`config.mk`:
```
export PLATFORM = asap7
export DESIGN_NAME = ifetch
export DESIGN_NICKNAME = d
export VERILOG_FILES = /design/src/rtl/ifetch.sv
export SDC_FILE = /design/constraint.sdc
export NUM_CORES = 1
export LEC_CHECK = 0
export BUFFER_PORTS_ARGS = -buffer_cell BUFx2_ASAP7_75t_R
export CAP_MARGIN = 0
export CORE_UTILIZATION = 52
export CORNER = BC
export DETAILED_ROUTE_END_ITERATION = 6
export PLACE_DENSITY = 0.85
export SYNTH_ARGS = -nofsm -noshare
export SYNTH_HDL_FRONTEND = slang
export SYNTH_SLANG_ARGS = --single-unit
```
`constraint.sdc`:
```
# times in ps, capacitances in fF
create_clock -name clk -period 310 [get_ports clk]
set_clock_uncertainty 10 [all_clocks]
set_input_delay 15.5 -clock clk [delete_from_list [all_inputs] [get_ports clk]]
set_output_delay 15.5 -clock clk [all_outputs]
set_load 5 [all_outputs]
```
`src/rtl/ifetch.sv`:
```
// Instruction fetch unit.
// Requests one instruction word at a time from instruction memory, holds it for
// the decoder until it is consumed, then advances pc sequentially or to a
// redirect target. Each instruction walks REQ -> WAIT -> HOLD; the request,
// response and consume handshakes each cost at least one cycle.
module ifetch #(
  parameter logic [31:0] RESET_PC = 32'h0000_0000
) (
  input  logic        clk,
  input  logic        rst,
  output logic        imem_req_valid,
  input  logic        imem_req_ready,
  output logic [31:0] imem_addr,
  input  logic        imem_rsp_valid,
  input  logic [31:0] imem_rsp_data,
  output logic        dec_valid,
  input  logic        dec_ready,
  output logic [31:0] instr,
  output logic [6:0]  op,
  output logic [2:0]  funct3,
  output logic        funct7,
  output logic [31:0] pc,
  input  logic        pcSrc,
  input  logic [31:0] pc_target,
  output logic        illegal,
  output logic [31:0] retired
);

  // Canonical nop (addi x0, x0, 0) held after reset so the decode fields are benign.
  localparam logic [31:0] NOP_INSTR = 32'h0000_0013;

  // Word-aligned reset address, so a misconfigured parameter cannot leave pc misaligned.
  localparam logic [31:0] RESET_PC_ALIGNED = RESET_PC & 32'hFFFF_FFFC;

  typedef enum logic [1:0] {
    S_REQ  = 2'd0,
    S_WAIT = 2'd1,
    S_HOLD = 2'd2
  } state_e;

  state_e      state_q, state_d;
  logic [31:0] pc_q, pc_d;
  logic [31:0] instr_q, instr_d;
  logic [31:0] retired_q, retired_d;
  logic        consume_s;

  // Address of the next instruction once the held one is consumed.
  // The redirect target is forced word-aligned; the sequential path wraps mod 2^32.
  function automatic logic [31:0] next_pc(input logic [31:0] cur_pc,
                                          input logic        taken,
                                          input logic [31:0] target);
    logic [31:0] result;
    if (taken) begin
      result = target & 32'hFFFF_FFFC;
    end else begin
      result = cur_pc + 32'd4;
    end
    return result;
  endfunction

  // A 32-bit base-ISA word always ends in 2'b11; anything else is flagged.
  function automatic logic is_illegal(input logic [31:0] word);
    return (word[1:0] != 2'b11);
  endfunction

  assign consume_s = (state_q == S_HOLD) && dec_ready;

  // Next-state, pc, instruction and retire-count logic.
  always_comb begin
    state_d   = state_q;
    pc_d      = pc_q;
    instr_d   = instr_q;
    retired_d = retired_q;
    case (state_q)
      S_REQ: begin
        // Responses arriving here are stray and are dropped.
        if (imem_req_ready) begin
          state_d = S_WAIT;
        end else begin
          state_d = S_REQ;
        end
      end
      S_WAIT: begin
        if (imem_rsp_valid) begin
          instr_d = imem_rsp_data;
          state_d = S_HOLD;
        end else begin
          state_d = S_WAIT;
        end
      end
      S_HOLD: begin
        // pcSrc/pc_target only matter in the consume cycle.
        if (consume_s) begin
          pc_d      = next_pc(pc_q, pcSrc, pc_target);
          retired_d = retired_q + 32'd1;
          state_d   = S_REQ;
        end else begin
          state_d = S_HOLD;
        end
      end
      default: begin
        state_d = S_REQ;
      end
    endcase
  end

  // Handshake outputs decoded from the state register only.
  always_comb begin
    imem_req_valid = 1'b0;
    dec_valid      = 1'b0;
    case (state_q)
      S_REQ: begin
        imem_req_valid = 1'b1;
      end
      S_WAIT: begin
        imem_req_valid = 1'b0;
      end
      S_HOLD: begin
        dec_valid = 1'b1;
      end
      default: begin
        imem_req_valid = 1'b0;
        dec_valid      = 1'b0;
      end
    endcase
  end

  // State registers with synchronous reset that overrides every input.
  always_ff @(posedge clk) begin
    if (rst) begin
      state_q   <= S_REQ;
      pc_q      <= RESET_PC_ALIGNED;
      instr_q   <= NOP_INSTR;
      retired_q <= 32'd0;
    end else begin
      state_q   <= state_d;
      pc_q      <= pc_d;
      instr_q   <= instr_d;
      retired_q <= retired_d;
    end
  end

  // Everything below comes straight from registers, so imem_addr and the
  // decode fields are stable for as long as the owning state persists.
  assign imem_addr = pc_q;
  assign pc        = pc_q;
  assign instr     = instr_q;
  assign op        = instr_q[6:0];
  assign funct3    = instr_q[14:12];
  assign funct7    = instr_q[30];
  assign illegal   = is_illegal(instr_q);
  assign retired   = retired_q;

endmodule

```
`asap7_excerpts/config.mk`:
```
# From asap7/config.mk (excerpt)
# The design's config.mk overrides what is set with ?=.
export DONT_USE_CELLS          = *x1p*_ASAP7* *xp*_ASAP7*
export DONT_USE_CELLS          += SDF* ICG*
export MIN_ROUTING_LAYER       ?= M2
export MIN_CLK_ROUTING_LAYER   ?= M4
export MAX_ROUTING_LAYER       ?= M7
```
`asap7_excerpts/tech.lef`:
```
# From asap7/lef/asap7_tech_1x_201209.lef (excerpt)
LAYER M2
  TYPE ROUTING ;
  DIRECTION HORIZONTAL ;
  WIDTH 0.018 ;
  PITCH 0.045 0.036 ;
END M2
LAYER M3
  TYPE ROUTING ;
  DIRECTION VERTICAL ;
  PITCH 0.036 ;
  WIDTH 0.018 ;
END M3
LAYER M4
  TYPE ROUTING ;
  DIRECTION HORIZONTAL ;
  PITCH 0.048 ;
  WIDTH 0.024 ;
END M4
LAYER M5
  TYPE ROUTING ;
  DIRECTION VERTICAL ;
  PITCH 0.048 ;
  WIDTH 0.024 ;
END M5
LAYER M6
  TYPE ROUTING ;
  DIRECTION HORIZONTAL ;
  PITCH 0.064 ;
  WIDTH 0.032 ;
END M6
LAYER M7
  TYPE ROUTING ;
  DIRECTION VERTICAL ;
  PITCH 0.064 ;
  WIDTH 0.032 ;
  TYPE ROUTING ;
  DIRECTION VERTICAL ;
END M7
# From asap7/lef/asap7sc7p5t_28_R_1x_220121a.lef (excerpt)
SITE asap7sc7p5t
  CLASS CORE ;
  SIZE 0.054 BY 0.270 ;
END asap7sc7p5t
```
`asap7_excerpts/setRC.tcl`:
```
# From asap7/setRC.tcl (excerpt)
# kohm/um and fF/um, for estimates until the routed wires are extracted.
set_layer_rc -layer M2 -resistance 4.62311E-02 -capacitance 1.84542E-01
set_layer_rc -layer M3 -resistance 3.63251E-02 -capacitance 1.53955E-01
set_layer_rc -layer M4 -resistance 2.03083E-02 -capacitance 1.89434E-01
set_layer_rc -layer M5 -resistance 1.93005E-02 -capacitance 1.71593E-01
set_layer_rc -layer M6 -resistance 1.18619E-02 -capacitance 1.76146E-01
set_layer_rc -layer M7 -resistance 1.25311E-02 -capacitance 1.47030E-01
set_wire_rc -signal -resistance 3.23151E-02 -capacitance 1.73323E-01
set_wire_rc -clock -resistance 5.13971E-02 -capacitance 1.44549E-01
```
`asap7_excerpts/cells.lib`:
```
/* Parts of the Liberty data used for synthesis and timing (excerpt, values as in the source).
   Cells: for some kinds of gate, the type with the most total area after synthesis of run 1. Some
   cells of the worst setup path after synthesis of run 1 are included. Some of that path's arcs
   have their delay table, with only the index points near the path's slews and loads. All files
   have the units and conditions of the first. Other cells, attributes and tables are omitted. */
/* asap7/lib/NLDM/asap7sc7p5t_INVBUF_RVT_FF_nldm_220122.lib.gz */
library (asap7sc7p5t_INVBUF_RVT_FF_nldm_211120) {
  delay_model : table_lookup;
  capacitive_load_unit (1,ff);
  leakage_power_unit : "1pW";
  time_unit : "1ps";
  voltage_unit : "1V";
  input_threshold_pct_fall : 50;
  input_threshold_pct_rise : 50;
  nom_temperature : 0;
  nom_voltage : 0.77;
  output_threshold_pct_fall : 50;
  output_threshold_pct_rise : 50;
  slew_lower_threshold_pct_fall : 10;
  slew_lower_threshold_pct_rise : 10;
  slew_upper_threshold_pct_fall : 90;
  slew_upper_threshold_pct_rise : 90;
  operating_conditions (PVT_0P77V_0C) {
    process : 1;
    temperature : 0;
    voltage : 0.77;
  }
  lu_table_template (delay_template_7x7_x1) {
    variable_1 : input_net_transition;
    variable_2 : total_output_net_capacitance;
  }
  cell (BUFx2_ASAP7_75t_R) {
    area : 0.0729;
    leakage_power () {
      value : 86.9786;
    }
    pin (Y) {
      direction : output;
      function : "A";
      max_capacitance : 92.16;
    }
    pin (A) {
      direction : input;
      capacitance : 0.577042;
      rise_capacitance : 0.577042;
      fall_capacitance : 0.576706;
    }
  }
  cell (BUFx6f_ASAP7_75t_R) {
    area : 0.1458;
    pin (Y) {
      direction : output;
      function : "A";
      max_capacitance : 184.32;
      timing () {
        related_pin : "A";
        timing_sense : positive_unate;
        timing_type : combinational;
        cell_fall (delay_template_7x7_x1) {
          index_1 ("10, 20, 40");
          index_2 ("2.88, 5.76, 11.52");
          values ( \
            "13.3651, 14.9841, 17.745", \
            "16.4406, 18.0847, 20.795", \
            "20.8547, 22.59, 25.426" \
          );
        }
      }
    }
    pin (A) {
      direction : input;
      capacitance : 1.33316;
      rise_capacitance : 1.33316;
      fall_capacitance : 1.32962;
    }
  }
  cell (INVx1_ASAP7_75t_R) {
    area : 0.04374;
    leakage_power () {
      value : 32.6162;
    }
    pin (Y) {
      direction : output;
      function : "!A";
      max_capacitance : 46.08;
    }
    pin (A) {
      direction : input;
      capacitance : 0.683716;
      rise_capacitance : 0.683678;
      fall_capacitance : 0.683716;
    }
  }
}
/* asap7/lib/NLDM/asap7sc7p5t_OA_RVT_FF_nldm_211120.lib.gz */
library (asap7sc7p5t_OA_RVT_FF_nldm_211120) {
  lu_table_template (delay_template_7x7_x1) {
    variable_1 : input_net_transition;
    variable_2 : total_output_net_capacitance;
  }
  cell (OA211x2_ASAP7_75t_R) {
    area : 0.11664;
    leakage_power () {
      value : 109.87;
    }
    pin (Y) {
      direction : output;
      function : "(A1 * B * C) + (A2 * B * C)";
      max_capacitance : 92.16;
      timing () {
        related_pin : "A2";
        timing_sense : positive_unate;
        timing_type : combinational;
        cell_fall (delay_template_7x7_x1) {
          index_1 ("10, 20");
          index_2 ("1.44, 2.88");
          values ( \
            "23.5575, 26.3436", \
            "26.6167, 29.4031" \
          );
        }
      }
    }
    pin (A1) {
      direction : input;
      capacitance : 0.541166;
      rise_capacitance : 0.536639;
      fall_capacitance : 0.541166;
    }
    pin (A2) {
      direction : input;
      capacitance : 0.570419;
      rise_capacitance : 0.570067;
      fall_capacitance : 0.570419;
    }
    pin (B) {
      direction : input;
      capacitance : 0.437017;
      rise_capacitance : 0.437017;
      fall_capacitance : 0.430291;
    }
    pin (C) {
      direction : input;
      capacitance : 0.447261;
      rise_capacitance : 0.447261;
      fall_capacitance : 0.439142;
    }
  }
}
/* asap7/lib/NLDM/asap7sc7p5t_SIMPLE_RVT_FF_nldm_211120.lib.gz */
library (asap7sc7p5t_SIMPLE_RVT_FF_nldm_250407) {
  lu_table_template (delay_template_7x7) {
    variable_1 : input_net_transition;
    variable_2 : total_output_net_capacitance;
  }
  cell (NAND2x1_ASAP7_75t_R) {
    area : 0.08748;
    cell_leakage_power : 73.0228;
    leakage_power () {
      value : 73.0228;
    }
    pin (Y) {
      direction : output;
      function : "(!A) + (!B)";
      max_capacitance : 46.08;
    }
    pin (A) {
      direction : input;
      capacitance : 1.07898;
      rise_capacitance : 1.07898;
      fall_capacitance : 1.04531;
    }
    pin (B) {
      direction : input;
      capacitance : 1.08055;
      rise_capacitance : 1.07894;
      fall_capacitance : 1.08055;
    }
  }
  cell (OR5x1_ASAP7_75t_R) {
    area : 0.11664;
    pin (Y) {
      direction : output;
      function : "(A) + (B) + (C) + (D) + (E)";
      max_capacitance : 46.08;
      timing () {
        related_pin : "D";
        timing_sense : positive_unate;
        timing_type : combinational;
        cell_fall (delay_template_7x7) {
          index_1 ("20, 40");
          index_2 ("0.72, 1.44, 2.88");
          values ( \
            "33.6021, 36.7786, 41.9195", \
            "36.3921, 39.5975, 44.7668" \
          );
        }
      }
    }
    pin (A) {
      direction : input;
      capacitance : 0.56734;
      rise_capacitance : 0.56734;
      fall_capacitance : 0.565436;
    }
    pin (B) {
      direction : input;
      capacitance : 0.522478;
      rise_capacitance : 0.511084;
      fall_capacitance : 0.522478;
    }
    pin (C) {
      direction : input;
      capacitance : 0.520474;
      rise_capacitance : 0.508527;
      fall_capacitance : 0.520474;
    }
    pin (D) {
      direction : input;
      capacitance : 0.52088;
      rise_capacitance : 0.508005;
      fall_capacitance : 0.52088;
    }
    pin (E) {
      direction : input;
      capacitance : 0.561649;
      rise_capacitance : 0.547954;
      fall_capacitance : 0.561649;
    }
  }
}
/* asap7/lib/NLDM/asap7sc7p5t_SEQ_RVT_FF_nldm_220123.lib */
library (asap7sc7p5t_SEQ_RVT_FF_nldm_220123) {
  lu_table_template (delay_template_7x7) {
    variable_1 : input_net_transition;
    variable_2 : total_output_net_capacitance;
  }
  cell (DFFHQNx1_ASAP7_75t_R) {
    area : 0.2916;
    leakage_power () {
      value : 150.698;
    }
    pin (QN) {
      direction : output;
      function : "IQN";
      max_capacitance : 46.08;
      timing () {
        related_pin : "CLK";
        timing_sense : non_unate;
        timing_type : rising_edge;
        cell_fall (delay_template_7x7) {
          index_1 ("5, 10");
          index_2 ("2.88, 5.76");
          values ( \
            "41.5655, 50.4255", \
            "43.095, 51.954" \
          );
        }
      }
    }
    pin (CLK) {
      direction : input;
      capacitance : 0.52201;
      rise_capacitance : 0.517449;
      fall_capacitance : 0.52201;
    }
    pin (D) {
      direction : input;
      capacitance : 0.62135;
      rise_capacitance : 0.62135;
      fall_capacitance : 0.619256;
    }
    ff (IQN,IQNN) {
      clocked_on : "CLK";
      next_state : "!D";
    }
  }
}
```
---- Cells and area after synthesis of run 1, for the excerpt's cell types ----
instances and area
  cell type         count  area of all instances (sq um)
  DFFHQNx1          96     27.994
  BUFx2             84     6.124
  INVx1             112    4.899
  OA211x2           38     4.432
  NAND2x1           50     4.374
  OR5x1             15     1.750
  BUFx6f            2      0.292
  other types (25)  279    28.621
  all cells         676    78.484

---- Cell delays on the worst setup path before layout of run 1 ----
No wires, ideal clock.
launch
  path type ............................... reg2reg
  clock arrival at the launching flip-flop .. 0.0 ps
arcs
  cell type  pins     transitions  input transition (ps)  load (fF)  cell delay (ps)  arrival at the output (ps)
  DFFHQNx1   CLK->QN  rise->fall   0.0                    3.55       42.1             42.1
  OR5x1      D->Y     fall->fall   27.9                   1.33       37.4             79.5
  BUFx6f     A->Y     fall->fall   14.8                   6.10       16.6             96.1
  OR4x2      B->Y     fall->fall   8.8                    4.46       36.8             132.9
  OR4x2      A->Y     fall->fall   20.0                   4.21       37.3             170.1
  OA211x2    A2->Y    fall->fall   19.4                   0.61       24.8             195.0
  OR3x2      B->Y     fall->fall   9.2                    0.62       23.1             218.1
at the end point
  arrival time ............................ 218.1 ps
  required time ........................... 291.2 ps
  setup slack ............................. 73.1 ps

==> out/qor.txt, run 1 <==
Status: complete, no violations
WL M4: 195 µm
Die Wd: 14.3 µm
Initial Util: 52.7%
Hold path cells: 4
Slew HR: 60.6%
Crit-path slowest cell: OR5x1
Pwr Density: 9330 nW/µm²
WL/cell: 1.81 µm
Layout cell share with drive strength beyond 1: 50.9%
Critical path's largest stage delay: 58 ps
Maximum fanout along the worst path: 11
Delay-heaviest family, CP: simple AND/OR/NAND/NOR gates
Number of synthesis warnings: 1
Final setup violation count: 0
Mapped Cells: 676
Num CTS Buffers: 9
Netlist cell types: 32
DRC viols: 0
Endpoints failing hold: 0
Worst r2r src: retired[0]$_SDFFE_PP0P_
Port Buffer Count: 205
VDD IR max: 3.07 mV
Area leader, netlist: DFFHQNx1
Worst skew pair latency: 50 ps
Setup WS pre-CTS: 52.7 ps
Router iterations before antenna repair: 4
DRT iter0 DRCs: 173
Crit Path Category: register to register
Routed WL: 1930 µm
Gr ovfl total: 0
Worst hold path type: input pin to register
Area grow syn2layout: 32.3%
Height of the die: 14.3 µm
Critical Path Most Common Cell: OR5x1
Top FF cell, synth: DFFHQNx1
Clk buf depth: 2
RSZ-0062 raised after global routing: no
Sum Neg Setup Slack: 0 ps
Cell Area, Synth: 78.5 µm²
Final Wtd Congestion: 0.572
Max Cap Violations: 0
M2 WL: 712 µm
WHS Endpoint: imem_addr[3]$_SDFFE_PP0P_
F_max: 3.90 GHz
Largest net degree at the start of global routing: 50
R2r setup slk: 53 ps
Htree depth: 3
Post-synth top area share: 35.7%
Leakage power: 0.0671 µW
Final worst slack: 53.5 ps
NumNets Final: 1042
Clock root cell: BUFx4
Final Max Tran Viols: 0
Most frequent cells in the layout: BUFx2 (360), INVx1 (112), DFFHQNx1 (96)
Vias in the first global route: 6751
WP data arrival: 289 ps
Critical R2R Capture: retired[20]$_SDFFE_PP0P_
Buffers & Inverters on Critical Path: 0
Antenna cells: 0
Most common cell after layout, fill and taps aside: BUFx2
Register area share after synthesis: 35.7%
CTS Sinks: 96
Routed M3 length: 927 µm
Reg clk slew, reported paths: 21 ps
Syn avg cell area: 0.116 µm²
Core Box Area: 149 µm²
Startpoint Class: register
Slew @ Worst Pin: 126 ps
Crit. End Element: register
Fin crit share: 82.8%
Post-DP HPWL: 1270 µm
CP cell instances: OR3x1, OR5x1, OR5x1, XNOR2x2, AND2x2
Die ar.: 204 µm²
Crit path time final: 257 ps
Vias/cell: 6.70
GR Util All Layers: 11.3%
CTS tree: built
Post-detailed-route count of antenna-violating nets: 0
First-pass GRT wire length: 3090 µm
Total chip power: 969 µW
# Post-CTS Setup Buffers: 0
Row cnt: 45
IO Pins: 212
Async SR Flop Fraction: 0%
Critical Path Source: retired[0]$_SDFFE_PP0P_
Vias: 7149
Final core occ: 69.7%
Synth area leaders: DFFHQNx1 (36%), BUFx2 (7.8%), INVx1 (6.2%)
Hold Startpoint: dec_ready
Worst path required time: 343 ps
Flops & latches, synth: 96
R2r worst-path depth: 5
Hold Slack: 1.77 ps
-- kinds of logic after synthesis --
kind of cell | after synthesis | share of synthesized area [%]
AO/OA/AOI/OAI | 139 | 19.5
AND/OR/NAND/NOR | 226 | 27.2
other | 1 | 0.0557
flip-flops | 96 | 35.7
XOR/XNOR | 15 | 3.07
buffers and inverters | 199 | 14.5
-- final cells by class --
cell class / count / area [µm²]
fill: 726 / 45.1
multi-input combinational: 380 / 39.1
sequential: 96 / 28.0
timing repair buffer: 369 / 27.3
inverter: 112 / 4.90
tap: 90 / 2.62
clock buffer: 13 / 1.53
clock inverter: 3 / 0.277
tie: 4 / 0.175
-- registers in the layout (all words and copies together), names as in the netlist --
signal and cells:
state_q 2, imem_addr 30, instr 32, retired 32
-- routing by layer --
metal	vias to the layer above	share of wire [%]	global-route usage (%)
M1	2831	-	-
M2	3710	37	25.3
M3	481	48	22.4
M4	127	10	2.93
M5	0	5.1	4.50
M6	0	0	0
M7	-	0	0
-- stage by stage --
step | std cells | area (µm²)
global placement | 898 | 90.9
detailed placement | 898 | 90.9
global route | 1067 | 104
finish | 1067 | 104
CTS | 1066 | 104
floorplan | 679 | 78.6
-- repair_timing --
action,4_1_cts,5_1_grt
endpoints found under the hold margin,67,1
resized for setup,0,0
hold buffers,152,1
-- worst reg2reg max path: stages, from the launching register on --
cell and delay (ps):
DFFHQNx1 52, OR3x1 28, OR5x1 56, OR5x1 60, XNOR2x2 29, AND2x2 14
-- synthesized netlist by cell type (15+ instances only) --
cell type  instances
NAND2x1           50
OR4x1             32
OA21x2            18
AND2x2            23
OR3x1             48
OR5x1             15
AO21x1            37
BUFx2             84
DFFHQNx1          96
OAI21x1           15
AND3x1            17
OA211x2           38
INVx1            112
XNOR2x2           15
-- report_power, final --
| group | switching [µW] | internal [µW] | leakage (µW) | total, µW |
|---|---|---|---|---|
| Combinational | 93.2 | 92.0 | 0.0500 | 185 |
| Sequential | 11.0 | 481 | 0.0157 | 492 |
| Clock | 164 | 128 | 0.00144 | 292 |
| Total | 268 | 701 | 0.0671 | 969 |
-- worst max path at each step --
| stage | to | slack, ps | cells after the start |
|---|---|---|---|
| 2_1_floorplan | imem_addr[31]$_SDFFE_PP0P_ | 73 | 6 |
| 3_3_place_gp | retired[20]$_SDFFE_PP0P_ | 54 | 5 |
| 3_5_place_dp | retired[20]$_SDFFE_PP0P_ | 53 | 5 |
| 4_1_cts | retired[20]$_SDFFE_PP0P_ | 54 | 5 |
| 5_1_grt | retired[20]$_SDFFE_PP0P_ | 48 | 5 |
| 6_report | retired[20]$_SDFFE_PP0P_ | 53 | 5 |
(Power assumes the default switching activity.)
==> run 2, diff against run 1 <==
==> constraint.sdc (replaced) <==
# times in ps, capacitances in fF
create_clock -name clk -period 239 [get_ports clk]
set_clock_uncertainty 10 [all_clocks]
set_input_delay 11.95 -clock clk [delete_from_list [all_inputs] [get_ports clk]]
set_output_delay 11.95 -clock clk [all_outputs]
set_load 5 [all_outputs]
==> run 2 against run 1 <==
  * Non-clock buffer count is 57 higher
  * Register-to-register slack worse by 50 ps
  * Worst hold slack better by 0.45 ps
  * Sequential power is 29% higher
  * Maximum frequency is 8.9% higher
  * Die area stayed put
  * Global-route usage is 0.69 points higher
  * Via count is 5.1% higher
  * Critical path depth stayed put
  * Setup slack worse by 50 ps
  * Count of clock-buffer cells in the layout is 1 lower
  * Critical path type unchanged
==> out/qor.txt, run 2 (same netlist as run 1, synthesis figures left out) <==
R2r worst-path depth: 5
Critical path's largest stage delay: 53 ps
Startpoint Class: register
Area grow syn2layout: 39.0%
Slew @ Worst Pin: 85.7 ps
Endpoints failing hold: 0
GR Util All Layers: 12.0%
Hold path cells: 6
Routed WL: 2030 µm
Placed Cells incl. Taps: 934
Layout cell share with drive strength beyond 1: 53.6%
Vias in the first global route: 7106
WL M4: 224 µm
IO Pins: 212
Post-CTS sizing: 0
Dpl cell area: 94.1 µm²
Port Buffer Count: 205
DRC viols: 0
Num CTS Buffers: 9
Sw frac: 27.1%
CP cell instances: OR5x1, OR5x1, OR5x1, XNOR2x2, AND2x2
Worst path required time: 274 ps
Cell Int Power: 972 µW
Initial Util: 52.7%
Crit Path Category: register to register
Maximum fanout along the worst path: 7
Sw power: 362 µW
Vias: 7513
Post-detailed-route count of antenna-violating nets: 0
CP Depth: 5
Logic pwr share: 18.9%
Fin crit share: 98.6%
Hold Slack: 2.21 ps
Buffers & Inverters on Critical Path: 0
Antenna cells: 0
Final setup violation count: 0
Largest net degree at the start of global routing: 49
Clk buf depth: 2
VDD IR max: 4.28 mV
Final non-filler cell area: 109 µm²
Crit. End Element: register
Clock root cell: BUFx4
CTS tree: built
Hold Startpoint: pc_target[7]
WP data arrival: 270 ps
Htree depth: 3
Leakage power: 0.0745 µW
Worst hold path type: input pin to register
WL/cell: 1.80 µm
F_max: 4.24 GHz
First-pass GRT wire length: 3260 µm
Critical R2R Capture: retired[20]$_SDFFE_PP0P_
Crit-path slowest cell: OR5x1
Most common cell after layout, fill and taps aside: BUFx2
Router iterations before antenna repair: 4
DRT iter0 DRCs: 170
Delay-heaviest family, CP: simple AND/OR/NAND/NOR gates
CTS Sinks: 96
WHS Endpoint: imem_addr[7]$_SDFFE_PP0P_
Critical Path Most Common Cell: OR5x1
Slew HR: 73.2%
Sequential Power Share: 47.6%
Worst skew pair latency: 51 ps
Vias/cell: 6.68
Final Wtd Congestion: 0.567
Gr ovfl total: 0
NumNets Final: 1099
Final cell count without fillers: 1124
Worst r2r src: retired[10]$_SDFFE_PP0P_
Final Max Tran Viols: 0
Pwr Density: 12200 nW/µm²
Die Wd: 14.3 µm
Routed M3 length: 966 µm
Most frequent cells in the layout: BUFx2 (377), INVx1 (112), DFFHQNx1 (96)
R2r setup slk: 3 ps
Status: complete, no violations
Height of the die: 14.3 µm
Post-DP HPWL: 1320 µm
Crit path time final: 236 ps
Max Cap Violations: 0
Reg clk slew, reported paths: 22 ps
Core Box Area: 149 µm²
Die ar.: 204 µm²
Clock network fraction of total power: 33.5%
M2 WL: 724 µm
Row cnt: 45
[run 2: changes by cell type in the layout (fill, tap and decap cells not counted), sizes merged]
cell  delta
INV      +1
BUF     +56
[run 2: timing repair]
| item | in CTS | in global routing |
|---|---|---|
| setup endpoints to repair | 0 | 1 |
| setup buffers | 0 | 2 |
| hold endpoints to repair | 69 | 1 |
| hold buffers | 171 | 1 |
[run 2: worst max path at each step]
stage	startpoint	endpoint
6_report	retired[10]$_SDFFE_PP0P_	retired[20]$_SDFFE_PP0P_
5_1_grt	imem_addr[6]$_SDFFE_PP0P_	imem_addr[23]$_SDFFE_PP0P_
3_5_place_dp	retired[10]$_SDFFE_PP0P_	retired[20]$_SDFFE_PP0P_
4_1_cts	imem_addr[6]$_SDFFE_PP0P_	imem_addr[16]$_SDFFE_PP0P_
2_1_floorplan	imem_addr[5]$_SDFFE_PP0P_	imem_addr[31]$_SDFFE_PP0P_
3_3_place_gp	retired[10]$_SDFFE_PP0P_	retired[20]$_SDFFE_PP0P_
[run 2: layer usage]
metal  vias to the layer above  share of wire [%]  track usage (%)
M3                         630                 48             23.7
M1                        2945                  -                -
M4                         135                 11             3.69
M2                        3803                 36             26.3
M5                           0                5.5             4.92
M7                           -                  0                0
M6                           0                  0                0
[run 2: cell type report]
class	count	area [µm²]
Sequential cell	96	28.0
Inverter	112	4.90
Fill cell	706	39.9
Timing Repair Buffer	426	32.1
Multi-Input combinational cell	380	39.1
Tap cell	90	2.62
Clock inverter	4	0.350
Clock buffer	12	1.91
Tie cell	4	0.175
[run 2: worst reg2reg max path: cells and delay by family (launching register included)]
family | cells | stage delay [ps]
AND/OR/NAND/NOR | 4 | 147
flip-flops | 1 | 45
XOR/XNOR | 1 | 29
[run 2: metrics by stage]
stage                     power, µW  worst slack, ps  util, %  setup TNS [ps]
final                          1330             3.32     73.2               0
after global routing           1370           -0.271     73.2          -0.271
after CTS                      1330             5.51     73.1               0
after detailed placement        849             1.85     63.2               0
after global placement          848             1.99     63.2               0
after floorplan                 795             2.06        -               0
[run 2: power by group through the flow]
stage | Clock [µW] | Sequential [µW] | Combinational (µW)
5_1_grt | 467 | 636 | 262
4_1_cts | 449 | 635 | 249
6_report | 447 | 635 | 252
3_5_place_dp | 0 | 659 | 189
2_1_floorplan | 0 | 660 | 135
3_3_place_gp | 0 | 659 | 188
